==> src/rtl/and_exerciser_if.sv <==
// Operand/result bus between the exerciser (master) and the AND array under test (slave).
`timescale 1ns/1ps
interface and_exerciser_if #(
   parameter int WIDTH = 4
);
   logic [WIDTH-1:0] drv_a;
   logic [WIDTH-1:0] drv_b;
   logic [WIDTH-1:0] dut_result;

   modport master (output drv_a, output drv_b, input dut_result);
   modport slave  (input drv_a, input drv_b, output dut_result);
endinterface

==> src/rtl/and_exerciser.sv <==
// Exhaustive stimulus engine for a WIDTH-bit AND array: sweeps every operand pair,
// waits SETTLE cycles per vector and checks the returned result against a & b.
`timescale 1ns/1ps
module and_exerciser #(
   parameter int WIDTH  = 4,
   parameter int SETTLE = 2
) (
   input  logic                 clk,
   input  logic                 rst_n,
   input  logic                 i_start,
   input  logic                 i_abort,
   and_exerciser_if.master      bus,
   output logic                 o_busy,
   output logic                 o_done,
   output logic                 o_pass,
   output logic [2*WIDTH:0]     o_err_count,
   output logic                 o_fail_valid,
   output logic [WIDTH-1:0]     o_fail_a,
   output logic [WIDTH-1:0]     o_fail_b
);

   localparam int IW = 2 * WIDTH;
   localparam int EW = 2 * WIDTH + 1;
   localparam int CW = (SETTLE < 2) ? 1 : $clog2(SETTLE + 1);

   typedef enum logic [1:0] {
      IDLE,
      WAIT,
      CHECK,
      DONE
   } state_t;

   state_t           r_state;
   logic [IW-1:0]    r_idx;
   logic [CW-1:0]    r_cnt;
   logic [EW-1:0]    r_err_count;
   logic             r_busy;
   logic             r_done;
   logic             r_pass;
   logic             r_fail_valid;
   logic [WIDTH-1:0] r_fail_a;
   logic [WIDTH-1:0] r_fail_b;

   logic [WIDTH-1:0] w_expected;
   logic             w_mismatch;

   // The operands are the two halves of the index register, so they are driven straight from flops.
   assign bus.drv_a = r_idx[IW-1:WIDTH];
   assign bus.drv_b = r_idx[WIDTH-1:0];

   assign w_expected = bus.drv_a & bus.drv_b;
   assign w_mismatch = (bus.dut_result != w_expected);

   always_ff @(posedge clk or negedge rst_n) begin
      if (!rst_n) begin
         r_state      <= IDLE;
         r_idx        <= '0;
         r_cnt        <= '0;
         r_err_count  <= '0;
         r_busy       <= 1'b0;
         r_done       <= 1'b0;
         r_pass       <= 1'b0;
         r_fail_valid <= 1'b0;
         r_fail_a     <= '0;
         r_fail_b     <= '0;
      end else begin
         r_done <= 1'b0;
         case (r_state)
            IDLE: begin
               if (i_start) begin
                  r_idx        <= '0;
                  r_err_count  <= '0;
                  r_fail_valid <= 1'b0;
                  r_pass       <= 1'b0;
                  r_cnt        <= CW'(SETTLE);
                  r_busy       <= 1'b1;
                  r_state      <= WAIT;
               end
            end
            WAIT: begin
               if (i_abort) begin
                  r_busy  <= 1'b0;
                  r_state <= IDLE;
               end else if (r_cnt == CW'(1)) begin
                  r_state <= CHECK;
               end else begin
                  r_cnt <= r_cnt - CW'(1);
               end
            end
            // An abort here discards this vector's compare, leaving the partial results untouched.
            CHECK: begin
               if (i_abort) begin
                  r_busy  <= 1'b0;
                  r_state <= IDLE;
               end else begin
                  if (w_mismatch) begin
                     r_err_count <= r_err_count + EW'(1);
                     if (!r_fail_valid) begin
                        r_fail_valid <= 1'b1;
                        r_fail_a     <= bus.drv_a;
                        r_fail_b     <= bus.drv_b;
                     end
                  end
                  if (&r_idx) begin
                     r_done  <= 1'b1;
                     r_state <= DONE;
                  end else begin
                     r_idx   <= r_idx + IW'(1);
                     r_cnt   <= CW'(SETTLE);
                     r_state <= WAIT;
                  end
               end
            end
            DONE: begin
               r_pass  <= (r_err_count == '0);
               r_busy  <= 1'b0;
               r_state <= IDLE;
            end
            default: begin
               r_busy  <= 1'b0;
               r_state <= IDLE;
            end
         endcase
      end
   end

   assign o_busy       = r_busy;
   assign o_done       = r_done;
   assign o_pass       = r_pass;
   assign o_err_count  = r_err_count;
   assign o_fail_valid = r_fail_valid;
   assign o_fail_a     = r_fail_a;
   assign o_fail_b     = r_fail_b;

endmodule

==> src/flat_wrapper.sv <==
// flat-port wrapper written by rule: the top's interface ports become plain ports
module and_exerciser_flat 
#(
   parameter int WIDTH  = 4,
   parameter int SETTLE = 2
)
  (clk, rst_n, i_start, i_abort, o_busy, o_done, o_pass, o_err_count, o_fail_valid, o_fail_a, o_fail_b, bus_drv_a, bus_drv_b, bus_dut_result);
  and_exerciser_if #(.WIDTH(WIDTH)) bus_i ();
  input  logic clk;
  input  logic rst_n;
  input  logic i_start;
  input  logic i_abort;
  output logic o_busy;
  output logic o_done;
  output logic o_pass;
  output logic [2*WIDTH:0] o_err_count;
  output logic o_fail_valid;
  output logic [WIDTH-1:0] o_fail_a;
  output logic [WIDTH-1:0] o_fail_b;
  output wire logic [$bits(bus_i.drv_a)-1:0] bus_drv_a;
  output wire logic [$bits(bus_i.drv_b)-1:0] bus_drv_b;
  input wire logic [$bits(bus_i.dut_result)-1:0] bus_dut_result;
  assign bus_drv_a = bus_i.drv_a;
  assign bus_drv_b = bus_i.drv_b;
  assign bus_i.dut_result = bus_dut_result;
  and_exerciser #(.WIDTH(WIDTH), .SETTLE(SETTLE)) u_core (.clk(clk), .rst_n(rst_n), .i_start(i_start), .i_abort(i_abort), .bus(bus_i), .o_busy(o_busy), .o_done(o_done), .o_pass(o_pass), .o_err_count(o_err_count), .o_fail_valid(o_fail_valid), .o_fail_a(o_fail_a), .o_fail_b(o_fail_b));
endmodule
==> config.mk <==
export PLATFORM = ihp-sg13g2
export DESIGN_NAME = and_exerciser_flat
export DESIGN_NICKNAME = d
export VERILOG_FILES = /design/src/rtl/and_exerciser_if.sv /design/src/rtl/and_exerciser.sv /design/src/flat_wrapper.sv
export SDC_FILE = /design/constraint.sdc
export NUM_CORES = 1
export LEC_CHECK = 0
export ABC_AREA = 1
export BUFFER_PORTS_ARGS = -buffer_cell sg13g2_buf_1
export CORE_MARGIN = 25
export CORE_UTILIZATION = 30
export CTS_CLUSTER_DIAMETER = 30
export DETAILED_ROUTE_END_ITERATION = 6
export GPL_ROUTABILITY_DRIVEN = 0
export HOLD_SLACK_MARGIN = 0.1
export PLACE_DENSITY_LB_ADDON = 0.05
export SLEW_MARGIN = 20
export SYNTH_ARGS = -nofsm -noshare
export SYNTH_HDL_FRONTEND = slang
export SYNTH_SLANG_ARGS = --single-unit
==> constraint.sdc <==
create_clock -name clk -period 1.1 [get_ports clk]
set_input_delay 0.055 -clock clk [delete_from_list [all_inputs] [get_ports clk]]
set_output_delay 0.055 -clock clk [all_outputs]
set_load 0.05 [all_outputs]
Word level (Yosys, flattened, before mapping) --
Index checks and enable logic that the tools add are counted.
Word-level totals: bits in registers 33, input port bits 8, logic and storage cells 74
Operators by class: add/subtract/negate cells 3, eq/ne operators 13, mux-type cells 31, bitwise logic cells 3, reductions and logical operators 14
Operator list (number):
- $mux W9 | 3
- $mux W8 | 3
- $mux W2 | 10
- $pmux W9 S2 | 1
- $pmux W8 S2 | 1
- $reduce_and A4 Y1 | 3
- $ne A2 B2 Y1 const B | 5
- $add A9 B1 Y9 const B | 1
- $logic_not A9 Y1 | 1
- $add A8 B1 Y8 const B | 1
- $mux W1 | 8
- $pmux W2 S4 | 1
- $reduce_and A8 Y1 | 1
- $pmux W2 S3 | 1
- $reduce_and A2 Y1 | 3
- $reduce_and A6 Y1 | 1
- $and A4 B4 Y4 | 1
- $eq A2 B1 Y1 const B | 2
- $eq A2 B2 Y1 const B | 2
- $ne A2 B1 Y1 const B | 2
- $ne A4 B4 Y1 | 1
- $pmux W1 S2 | 2
- $reduce_bool A2 Y1 | 2
- $ne A3 B2 Y1 const B | 1
- 6 further kinds | 7

Depth between registers and ports, before layout --
Gate-level depths: netlist of run 1.
depth after elaboration 5, gate-level depth with buffers 11

Worst setup path after synthesis of run 1 --
No wires, ideal clock.
path kind register to register, start reg u_core.r_idx[2], end reg u_core.r_idx[0], setup time 118 ps, arrival time 1135 ps, required time 982 ps, path slack -152 ps, stages on the path, launching flop included 11, clock period less this slack 1252 ps, path through dfrbpq_1 nor2b_2 nand2_2 nor2b_2 nand2_2 nor2b_2 nand3_1 buf_4 nand2_2 nand2_1 nand2_1
On the way: longest elaborated chain between the ends 3
RTL lines:
- start: declaration | line and_exerciser.sv:34 | logic [IW-1:0] r_idx;
- start signal: assignment | line and_exerciser.sv:108 | r_idx <= r_idx + IW'(1);
- $reduce_and A8 Y1 | line and_exerciser.sv:104 | if (&r_idx) begin
- $ne A2 B2 Y1 (no line)
- $reduce_and A4 Y1 (no line)
Every way passes these cells. A chain may end at the register's enable or synchronous reset.

Worst setup path in the final report of run 1 --
start reg u_core.r_idx[2], end reg u_core.r_idx[2]
On the way: longest elaborated chain between the ends 4
RTL lines:
- $add A8 B1 Y8 | line and_exerciser.sv:108
- $mux W8 | line and_exerciser.sv:104
- $mux W8 | line and_exerciser.sv:92 | if (i_abort) begin
- $pmux W8 S2 | line and_exerciser.sv:68 | case (r_state)
Parallel ways exist; a longest one is shown, timed or not. The select of a mux whose other input is x is not followed.

==> results of run 1 <==
[area by class of cell]
| class | instances | area, sq um |
|---|---|---|
| inverter | 33 | 191 |
| timing repair buffer | 86 | 766 |
| fill | 661 | 5920 |
| clock inverter | 7 | 38.1 |
| multi-input combinational | 145 | 1320 |
| clock buffer | 9 | 131 |
| sequential | 33 | 1640 |
[repair_timing]
action                                  CTS  global route
hold buffers                              3             0
setup buffers                             1            14
resized for setup                         1            19
endpoints found under the setup margin    3            29
pin swaps                                 0             7
hold endpoints to repair                  5             0
[sequential cells by signal, summed over array words and instances (netlist names)]
signal / flops
u_core.o_err_count: 9
u_core.r_idx: 8
u_core.o_fail_a: 4
u_core.o_fail_b: 4
u_core.r_cnt: 2
u_core.r_state: 2
u_core.o_busy: 1
u_core.o_done: 1
u_core.o_fail_valid: 1
u_core.o_pass: 1
[logic make-up (layout without fill, tap and decap cells)]
group	count (synthesis)	in the layout	synth area share, %
flip-flops	33	33	51.6
AND/OR/NAND/NOR	118	118	32.2
buffers and inverters	36	135	7.76
XOR/XNOR	3	3	1.39
AO/OA/AOI/OAI	24	24	7.06
[power by group through the flow]
stage | clock, W | sequential, W | combinational, W
2_1_floorplan | 0 | 0.00214 | 0.000385
3_3_place_gp | 0 | 0.00196 | 0.000816
3_5_place_dp | 0 | 0.00196 | 0.000808
4_1_cts | 0.000659 | 0.00194 | 0.000830
5_1_grt | 0.000716 | 0.00196 | 0.000962
6_report | 0.000635 | 0.00194 | 0.000857
[tightest hold or removal path: stages]
cell and delay, ns:
sg13g2_buf_1 0.06, sg13g2_xor2_1 0.07, sg13g2_nand2_2 0.04, sg13g2_or2_1 0.08, sg13g2_nand2_2 0.06, sg13g2_o21ai_1 0.04
[cells in the mapped netlist]
library cell and number:
sg13g2_nor3_1 7, sg13g2_nand4_1 1, sg13g2_nand2_1 49, sg13g2_inv_1 29, sg13g2_inv_4 1, sg13g2_xor2_1 2, sg13g2_xnor2_1 1, sg13g2_nand3_1 20
sg13g2_nor2b_2 4, sg13g2_a21oi_1 3, sg13g2_nor2b_1 4, sg13g2_a21o_1 1, sg13g2_or2_1 2, sg13g2_nor3_2 1, sg13g2_nor4_1 1, sg13g2_inv_2 3
sg13g2_o21ai_1 20, sg13g2_nor2_1 13, sg13g2_dfrbpq_1 33, sg13g2_nand3b_1 1, sg13g2_buf_8 1, sg13g2_buf_4 2, sg13g2_nand2_2 6, sg13g2_nor2_2 6
sg13g2_nand2b_1 3
[metal layers]
layer | vias up | wire, um
Metal5 | - | 0
Metal4 | 0 | 28
Metal3 | 2 | 3110
Metal2 | 706 | 3710
Metal1 | 896 | -
[through the flow]
| step | TNS (ns) | power (W) | cell area, sq um | setup slack [ns] |
|---|---|---|---|---|
| 2_1_floorplan | -0.112 | 0.00252 | 3150 | -0.0168 |
| 3_3_place_gp | -0.0103 | 0.00278 | 3660 | -0.0103 |
| 3_5_place_dp | 0 | 0.00277 | 3660 | 0.00265 |
| 4_1_cts | 0 | 0.00343 | 3890 | 0.00633 |
| 5_1_grt | -0.829 | 0.00364 | 4080 | -0.0740 |
| 6_report | 0 | 0.00343 | 4080 | 0.00511 |
[worst paths after layout]
check,endpoint,slack [ns],cells after the start
max,u_core.r_idx[2],0.005,10
min,u_core.o_fail_valid,0.24,6
max reg2reg,u_core.r_idx[2],0.005,10
min reg2reg,u_core.o_fail_b[1],0.29,2
max in group asynchronous,u_core.o_fail_b[3],0.35,4
min in group asynchronous,u_core.o_pass,0.46,2
==> results by group, run 1 <==
Drt
  – Post-detailed-routing wire length: 6.84 mm
  – Pre-antenna DRT Iters: 4
  – Detail-routed net length per standard cell: ~22 um
  – DRC violations left: 0
  – Detailed-route via count: 1604
  – Count of routing violations after the opening detailed-route iteration: 65
  – Count of nets left with antenna violations after detail routing: 0
  – Via density: a little over 5

Pwr
  – P_int: between 0.002 and 0.0025 W
  – Fraction of power consumed by the clock network: between 10% and 20%
  – Switching Fraction: between 20 and 30%
  – Psw: roughly 0.00095 W
  – Combinational Power Share: 24.9%
  – Sequential share of power: between 50% and 60%
  – Static leakage power: roughly 380 nW
  – Power density over the cells: approximately 840 mW/mm^2
  – Worst vdd ir: 4.90 mV

Cells and area
  – Area delta synth->final: 30.3%
  – Share of final-layout standard cells stronger than drive strength 1: between 20% and 30%
  – Nets: 316
  – Most common library cell in the layout ignoring fill and taps: sg13g2_buf_1
  – Diodes inserted: 0
  – Commonest non-fill, non-tap cells in the layout: 71 x sg13g2_buf_1, 41 x sg13g2_nand2_1, 36 x sg13g2_inv_1
  – Final Util: 40.8%
  – Post-Layout Cell Count: between 300 and 400

Clock tree
  – Clock Sink Count: 33
  – Clock transition at the registers of the reported paths: approximately 0.04 ns
  – Clock tree buffer depth: 2
  – Buffer type at the clock tree root: sg13g2_buf_4
  – CTS tree: built
  – Number of buffers inserted during clock tree synthesis: 9
  – Clock latency of the later-clocked register in the worst-skew pair: 0.23 ns
  – # H-tree levels: 3

Timing
  – Final period utilization: 99.5%
  – Shortest period the worst path allows: around 1.1 ns
  – Final Hold Violating Endpoints: 0
  – Slew HR: 90.7%
  – RSZ-0062 raised after global routing: yes
  – Slew at the pin with the worst max-slew slack: around 0.23 ns
  – Worst hold slack across all endpoints: between 0.2 and 0.25 ns
  – Maximum clock skew at final layout: 0.00462 ns
  – Max Freq: 913 MHz
  – Final Slew Violations: 0
  – Total setup violations reported at the end of the flow: 0
  – Pins over their fanout limit: 0

Floorplanning
  – Tap cell count: 0
  – Effective utilization at floorplan: a little under a third
  – Height of the chip: 152 um
  – Core Rows: 26
  – Die outline width: approximately 150 um
  – Number of I/O pins: 37
  – Die footprint: 0.0232 sq mm
  – Placeable Area: approximately 0.01 sq mm

Synth
  – Synth Instances: 214
  – Portion of the post-synthesis area used by sequential elements: about half
  – Count of unique library cells instantiated by Yosys: 25
  – Fraction of post-synthesis cell area in the top cell type by area: 51.6%
  – Netlist Area Pre-Place: ~0.0031 sq mm
  – Post-synth net total: 222
  – Top area cells in the synthesized netlist: sg13g2_dfrbpq_1 52%, sg13g2_nand2_1 11%, sg13g2_nand3_1 5.8%, sg13g2_o21ai_1 5.8%, sg13g2_inv_1 5.0%
  – Number of warnings reported in the yosys synthesis log: 1
  – Synthesized area divided by synthesized cell count: 14.6 sq um
  – Flip-flop and latch count after synthesis: 33
  – Cell type contributing the most total cell area after synthesis: sg13g2_dfrbpq_1

Run status
  – Result of the run: complete, no violations

Worst setup path
  – Critical Path Max Stage Delay: 0.22 ns
  – Dominant delay contributor by cell family on the critical path: simple AND/OR/NAND/NOR gates
  – Combined buffer and inverter count along the critical path: 1
  – Crit end category: flip-flop
  – Startpoint type of the worst setup path: flip-flop
  – Worst Setup Path Type: flip-flop to flip-flop
  – Crit path cell chain: nor2b_2 > nand2_2 > nor2b_2 > nand2_2 > nor2b_2 > nand3_1 > buf_4 > nand2_2 > nand2_1 > nand2_1
  – Worst Path Arrival: between 1 and 1.5 ns
  – Reg-to-Reg Start: u_core.r_idx[2]
  – Beginning of the critical path: u_core.r_idx[2]
  – Required time worst endpoint: between 1 and 1.5 ns
  – Crit-path slowest cell: sg13g2_dfrbpq_2
  – Crit path max fanout: 7

GRT
  – GR Layer Usage Metal4: 0%
  – Remaining global-route overflow: 0
  – Global-route Metal3 utilization: under 10%
  – Highest-utilization routing layer at the global route stage: Metal2
  – GRT Util Overall: roughly 4.2%
  – First-pass GRT wire length: between 10 and 15 mm
  – Pin count of the biggest net entering global routing: 9
  – Number of antenna violations at the first check in global routing: 0
  – Routing usage on Metal2: 10.2%
  – Vias in the first global route: 1682

Worst hold path
  – Source of the worst hold timing path: bus_dut_result[3]
  – Tightest Hold Check Type: input port to flip-flop

Placed design
  – Post-DP HPWL: between 5 and 6 mm
  – Placed insts: around 280
  – Port Buffer Count: 36

Job
  – Max-cap viol count: 0
Note: power is estimated with default switching activity, not from simulation.
==> run 2, diff against run 1 <==
- CORE_ASPECT_RATIO: not set -> 1.4
- clock period: 1.1 -> 1.3 ns (I/O delays scaled with it)
==> run 2 against run 1 <==
Total power is 18% lower. Sequential power down 15%. Via count down 8.5%. First-iteration DRC count is 1.5% higher. Register-to-register slack improved by 0.098 ns. Combinational power fell by 26%. Global-route usage decreased by 0.17 points. Non-clock buffer count down 27. Cell count fell by 8.6%. Clock-buffer cell count stayed put. Design area down 9.4%. Highest routed layer unchanged.
==> results by group, run 2 (synthesis gave the netlist of run 1 again) <==
Clock tree
  – Clock tree buffer depth: 2
  – Hold buffer count at CTS: 0
  – Buffer type at the clock tree root: sg13g2_buf_4
  – Clock Sink Count: 33
  – CTS tree: built
  – Clock transition at the registers of the reported paths: ~0.040 ns
  – Clock latency of the later-clocked register in the worst-skew pair: 0.23 ns
  – Number of buffers inserted during clock tree synthesis: 9
  – # H-tree levels: 3

Worst setup path
  – Crit-path slowest cell: sg13g2_dfrbpq_1
  – Crit end category: flip-flop
  – Slack of the worst reg-to-reg path: roughly 0.10 ns
  – Worst Path Arrival: around 1.3 ns
  – Critical Path Max Stage Delay: ~0.22 ns
  – Required time worst endpoint: 1.41 ns
  – Crit path max fanout: 5
  – Crit path cell chain: nor2b_2 > nand2_2 > nor2b_2 > nand2_2 > nor2b_2 > nand3_1 > buf_4 > buf_1 > nand2_1 > nand2_1 > nand2_1
  – Worst Setup Path Type: flip-flop to flip-flop
  – R2R cell count: 11
  – Startpoint type of the worst setup path: flip-flop

Floorplanning
  – Die footprint: 0.0233 sq mm
  – Height of the chip: ~170 um
  – Placeable Area: between 0.01 and 0.015 sq mm
  – Number of I/O pins: 37
  – Effective utilization at floorplan: a little under a third
  – Tap cell count: 0
  – Die outline width: approximately 140 um
  – Core Rows: 31

Cells and area
  – Nets: a little under 300
  – Most common library cell in the layout ignoring fill and taps: sg13g2_buf_1
  – Footprint of the multi-input gates: 0.00127 sq mm
  – Commonest non-fill, non-tap cells in the layout: 56 x sg13g2_buf_1, 49 x sg13g2_nand2_1, 36 x sg13g2_inv_1
  – Area delta synth->final: 18.0%
  – Total of fill cells in the finished design: roughly 700
  – Sequential Area: 0.00162 sq mm
  – Max reg flops: 9
  – Share of final-layout standard cells stronger than drive strength 1: 12.2%
  – Diodes inserted: 0
  – Final Util: 36.7%

Timing
  – Max Freq: 836 MHz
  – Maximum clock skew at final layout: around 0.0045 ns
  – Final Slew Violations: 0
  – Slew HR: between 90% and 100%
  – Final Hold Violating Endpoints: 0
  – Pins over their fanout limit: 0
  – Final period utilization: between 90% and 100%
  – Total setup violations reported at the end of the flow: 0
  – Slew at the pin with the worst max-slew slack: roughly 0.23 ns
  – Shortest period the worst path allows: approximately 1.2 ns

Run status
  – Result of the run: complete, no violations

GRT
  – Vias in the first global route: approximately 1600
  – First-pass GRT wire length: between 10 and 15 mm
  – Pin count of the biggest net entering global routing: 9
  – Number of antenna violations at the first check in global routing: 0
  – Remaining global-route overflow: 0
  – GRT Util Overall: about 4.0%

Drt
  – DRC violations left: 0
  – Detailed-route via count: 1468
  – Pre-antenna DRT Iters: 4
  – Post-detailed-routing wire length: ~6.3 mm
  – Count of routing violations after the opening detailed-route iteration: 66
  – Count of nets left with antenna violations after detail routing: 0
  – Via density: 5.13
  – Detail-routed net length per standard cell: between 20 and 25 um

Worst hold path
  – Tightest Hold Check Type: input port to flip-flop
  – Count of cells along the worst hold path: 4

Pwr
  – Worst vdd ir: around 5.8 mV
  – Static leakage power: ~400 nW
  – Power density over the cells: roughly 760 mW/mm^2
  – Overall power after layout: between 0.002 and 0.003 W

Job
  – Max-cap viol count: 0

Placed design
  – Post-DP HPWL: around 5 mm
  – Port Buffer Count: 36
==> run 2: cell count changes in the layout (fill, tap and decap cells not counted) <==
cell | previous run | this run
sg13g2_nor3_2 | 2 | 1
sg13g2_nor2_2 | 8 | 6
sg13g2_dfrbpq_1 | 20 | 31
sg13g2_nor2_1 | 11 | 13
sg13g2_nand2_1 | 41 | 49
sg13g2_dlygate4sd3_1 | 3 | 0
sg13g2_nor3_1 | 6 | 7
sg13g2_buf_1 | 71 | 56
sg13g2_buf_8 | 6 | 0
sg13g2_dfrbpq_2 | 13 | 2
sg13g2_buf_2 | 5 | 1
sg13g2_nand2_2 | 14 | 6
sg13g2_buf_4 | 10 | 11
==> run 2: worst paths after layout <==
kind                                     from                   to
hold reg to reg            u_core.o_fail_b[3]   u_core.o_fail_b[3]
hold / removal                        i_abort  u_core.o_fail_valid
min in group asynchronous               rst_n      u_core.r_idx[7]
setup / recovery              u_core.r_idx[2]      u_core.r_cnt[0]
setup reg to reg              u_core.r_idx[2]      u_core.r_cnt[0]
max in group asynchronous               rst_n   u_core.o_fail_a[1]
==> run 2: stage by stage <==
| stage | cell area (sq um) | setup WS (ns) | cells | hold slack [ns] | TNS [ns] |
|---|---|---|---|---|---|
| CTS | 3680 | 0.0127 | 285 | 0.101 | 0 |
| global placement | 3510 | 0.103 | 269 | 0.276 | 0 |
| detailed placement | 3510 | 0.0259 | 269 | 0.280 | 0 |
| finish | 3700 | 0.103 | 286 | 0.111 | 0 |
| global route | 3700 | -0.00624 | 286 | 0.117 | -0.0122 |
| floorplan | 3130 | 0.0476 | 214 | 0.162 | 0 |
==> run 2: area by class of cell <==
cell class,instances,share of cell area [%]
clock buffer,9,3.53
clock inverter,7,1.03
inverter,33,5.15
multi-input combinational,145,34.4
sequential,33,43.8
timing repair buffer,59,12.0
==> run 2: where the power goes <==
group | switching (W) | total [W] | internal [W]
combinational | 0.000449 | 0.000636 | 0.000187
sequential | 0.0000689 | 0.00164 | 0.00157
clock | 0.000255 | 0.000525 | 0.000269
==> run 2: metal layers <==
layer	wire (um)	part of all wire, %	up-vias	GRT usage (%)
Metal1	-	-	844	-
Metal2	3560	56	620	10.1
Metal3	2760	44	4	6.47
Metal4	3	0.047	0	0
Metal5	0	0	-	0
==> run 2: critical path: cells and delay by family (launching register included) <==
| kind | cells | cell delay [ns] |
|---|---|---|
| AND/OR/NAND/NOR | 9 | 0.66 |
| buffers and inverters | 2 | 0.18 |
| flip-flops | 1 | 0.22 |
==> run 2: what timing repair did <==
action                     CTS  global route
setup endpoints to repair    0            16
setup buffers                0             1
resized for setup            0             2
==> run 3, diff against run 2 <==
- MAX_ROUTING_LAYER: not set -> Metal4
==> run 3 against run 2 <==
Die area unchanged. Total power up 0.15%. Fmax about the same. Combinational power about the same. Sequential power about the same. Critical path depth unchanged. Setup slack better by 0.00097 ns.
==> results by group, run 3 (synthesis gave the netlist of run 1 again) <==
Cells and area
  – Diodes inserted: 0
  – Post-Layout Cell Count: about 290
  – Most common library cell in the layout ignoring fill and taps: sg13g2_buf_1
  – Nets: between 200 and 300
  – Max reg flops: 9
  – Area delta synth->final: 18.0%
  – Commonest non-fill, non-tap cells in the layout: 56 x sg13g2_buf_1, 49 x sg13g2_nand2_1, 36 x sg13g2_inv_1
  – Final Cell Area: between 0.003 and 0.004 sq mm
  – Share of final-layout standard cells stronger than drive strength 1: roughly an eighth
  – Total of fill cells in the finished design: 702

GRT
  – Vias in the first global route: ~1600
  – Number of antenna violations at the first check in global routing: 0
  – First-pass GRT wire length: slightly above 10 mm
  – Remaining global-route overflow: 0
  – Pin count of the biggest net entering global routing: 9
  – GRT Util Overall: under 10%

Worst setup path
  – Worst Path Arrival: between 1 and 1.5 ns
  – Crit path max fanout: 5
  – Slack of the worst reg-to-reg path: 0.10 ns
  – Worst Setup Path Type: flip-flop to flip-flop
  – Crit end category: flip-flop
  – Startpoint type of the worst setup path: flip-flop
  – Required time worst endpoint: about 1.4 ns

Placed design
  – Post-DP HPWL: approximately 5 mm
  – Port Buffer Count: 36
  – Placed insts: 269
  – Post-place instance area: between 0.003 and 0.004 sq mm

Timing
  – Final Hold Violating Endpoints: 0
  – Shortest period the worst path allows: around 1.2 ns
  – Final period utilization: between 90 and 100%
  – Total setup violations reported at the end of the flow: 0
  – Worst hold slack across all endpoints: around 0.12 ns
  – Slew HR: 90.8%
  – Maximum clock skew at final layout: between 0.004 and 0.005 ns
  – Final Slew Violations: 0
  – Pins over their fanout limit: 0
  – Max Freq: roughly 840 MHz
  – Slew at the pin with the worst max-slew slack: roughly 0.23 ns

Pwr
  – Fraction of power consumed by the clock network: 18.8%
  – Sequential share of power: between 50 and 60%
  – Switching Fraction: ~28%
  – Static leakage power: 402 nW
  – Power density over the cells: 760 mW/mm^2
  – Combinational Power Share: between 20% and 30%
  – Psw: around 0.0008 W
  – P_int: 0.00203 W
  – Worst vdd ir: 5.80 mV
  – Overall power after layout: roughly 0.0028 W

Clock tree
  – Number of buffers inserted during clock tree synthesis: 9
  – # H-tree levels: 3
  – Clock latency of the later-clocked register in the worst-skew pair: 0.23 ns
  – Clock Sink Count: 33
  – Hold buffer count at CTS: 0
  – CTS tree: built
  – Clock tree buffer depth: 2
  – Buffer type at the clock tree root: sg13g2_buf_4
  – Clock transition at the registers of the reported paths: 0.04 ns

Floorplanning
  – Number of I/O pins: 37
  – Core Rows: 31
  – Tap cell count: 0
  – Die outline width: ~140 um
  – Effective utilization at floorplan: between 30 and 40%
  – Die footprint: 0.0233 sq mm
  – Placeable Area: 0.0101 sq mm
  – Height of the chip: about 170 um

Drt
  – Count of nets left with antenna violations after detail routing: 0
  – Pre-antenna DRT Iters: 4
  – Metal3 routed WL: between 2 and 3 mm
  – Detail-routed net length per standard cell: between 20 and 25 um
  – Via density: between 5 and 6
  – Detailed-route via count: 1467
  – DRC violations left: 0
  – Wire length on Metal2: between 3 and 4 mm
  – Post-detailed-routing wire length: around 6.3 mm
  – Metal4 wirelength from detailed routing: 3 um
  – Count of routing violations after the opening detailed-route iteration: 69

Job
  – Max-cap viol count: 0

Worst hold path
  – Tightest Hold Check Type: input port to flip-flop

Run status
  – Result of the run: complete, no violations
[run 3: layer usage]
metal	global-route usage, %	part of all wire, %	vias to the layer above
Metal4	0	0.047	0
Metal1	-	-	846
Metal3	6.41	43	4
Metal5	-	0	-
Metal2	10.2	56	617
[run 3: power by group through the flow]
stage / logic [W] / clock network, W / registers, W
after detailed placement: 0.000650 / 0 / 0.00166
after CTS: 0.000654 / 0.000549 / 0.00164
final: 0.000638 / 0.000528 / 0.00164
after global placement: 0.000654 / 0 / 0.00166
after global routing: 0.000723 / 0.000597 / 0.00166
after floorplan: 0.000327 / 0 / 0.00180
[run 3: cell type report]
cell class                 count  area (sq um)  share of cell area (%)
sequential                    33          1620                    43.8
multi-input combinational    145          1270                    34.4
timing repair buffer          59           445                    12.0
inverter                      33           191                    5.15
clock buffer                   9           131                    3.53
clock inverter                 7          38.1                    1.03
[run 3: critical path, cell delays in order, from the launching register on]
cell	delay, ns
sg13g2_dfrbpq_1	0.22
sg13g2_nor2b_2	0.15
sg13g2_nand2_2	0.06
sg13g2_nor2b_2	0.08
sg13g2_nand2_2	0.07
sg13g2_nor2b_2	0.08
sg13g2_nand3_1	0.09
sg13g2_buf_4	0.10
sg13g2_buf_1	0.08
sg13g2_nand2_1	0.05
sg13g2_nand2_1	0.05
sg13g2_nand2_1	0.03
[run 3: what timing repair did]
item,4_1_cts,5_1_grt
endpoints found under the hold margin,0,0
resized for setup,0,2
setup buffers,0,1
setup endpoints to repair,0,16
[run 3: path summary, 6_finish.rpt]
path                       depth (start not counted)             endpoint          startpoint
max                                               11      u_core.r_cnt[0]     u_core.r_idx[2]
min                                                4  u_core.o_fail_valid             i_abort
max reg2reg                                       11      u_core.r_cnt[0]     u_core.r_idx[2]
min reg2reg                                        2   u_core.o_fail_b[3]  u_core.o_fail_b[3]
max in group asynchronous                          3   u_core.o_fail_b[0]               rst_n
min in group asynchronous                          1      u_core.r_idx[7]               rst_n
[run 3: stage by stage]
stage	setup slack, ns	util [%]	TNS [ns]
finish	0.104	36.7	0
global route	-0.00623	36.7	-0.0119
CTS	0.0127	36.5	0
detailed placement	0.0259	34.9	0
global placement	0.103	34.9	0
floorplan	0.0476	-	0
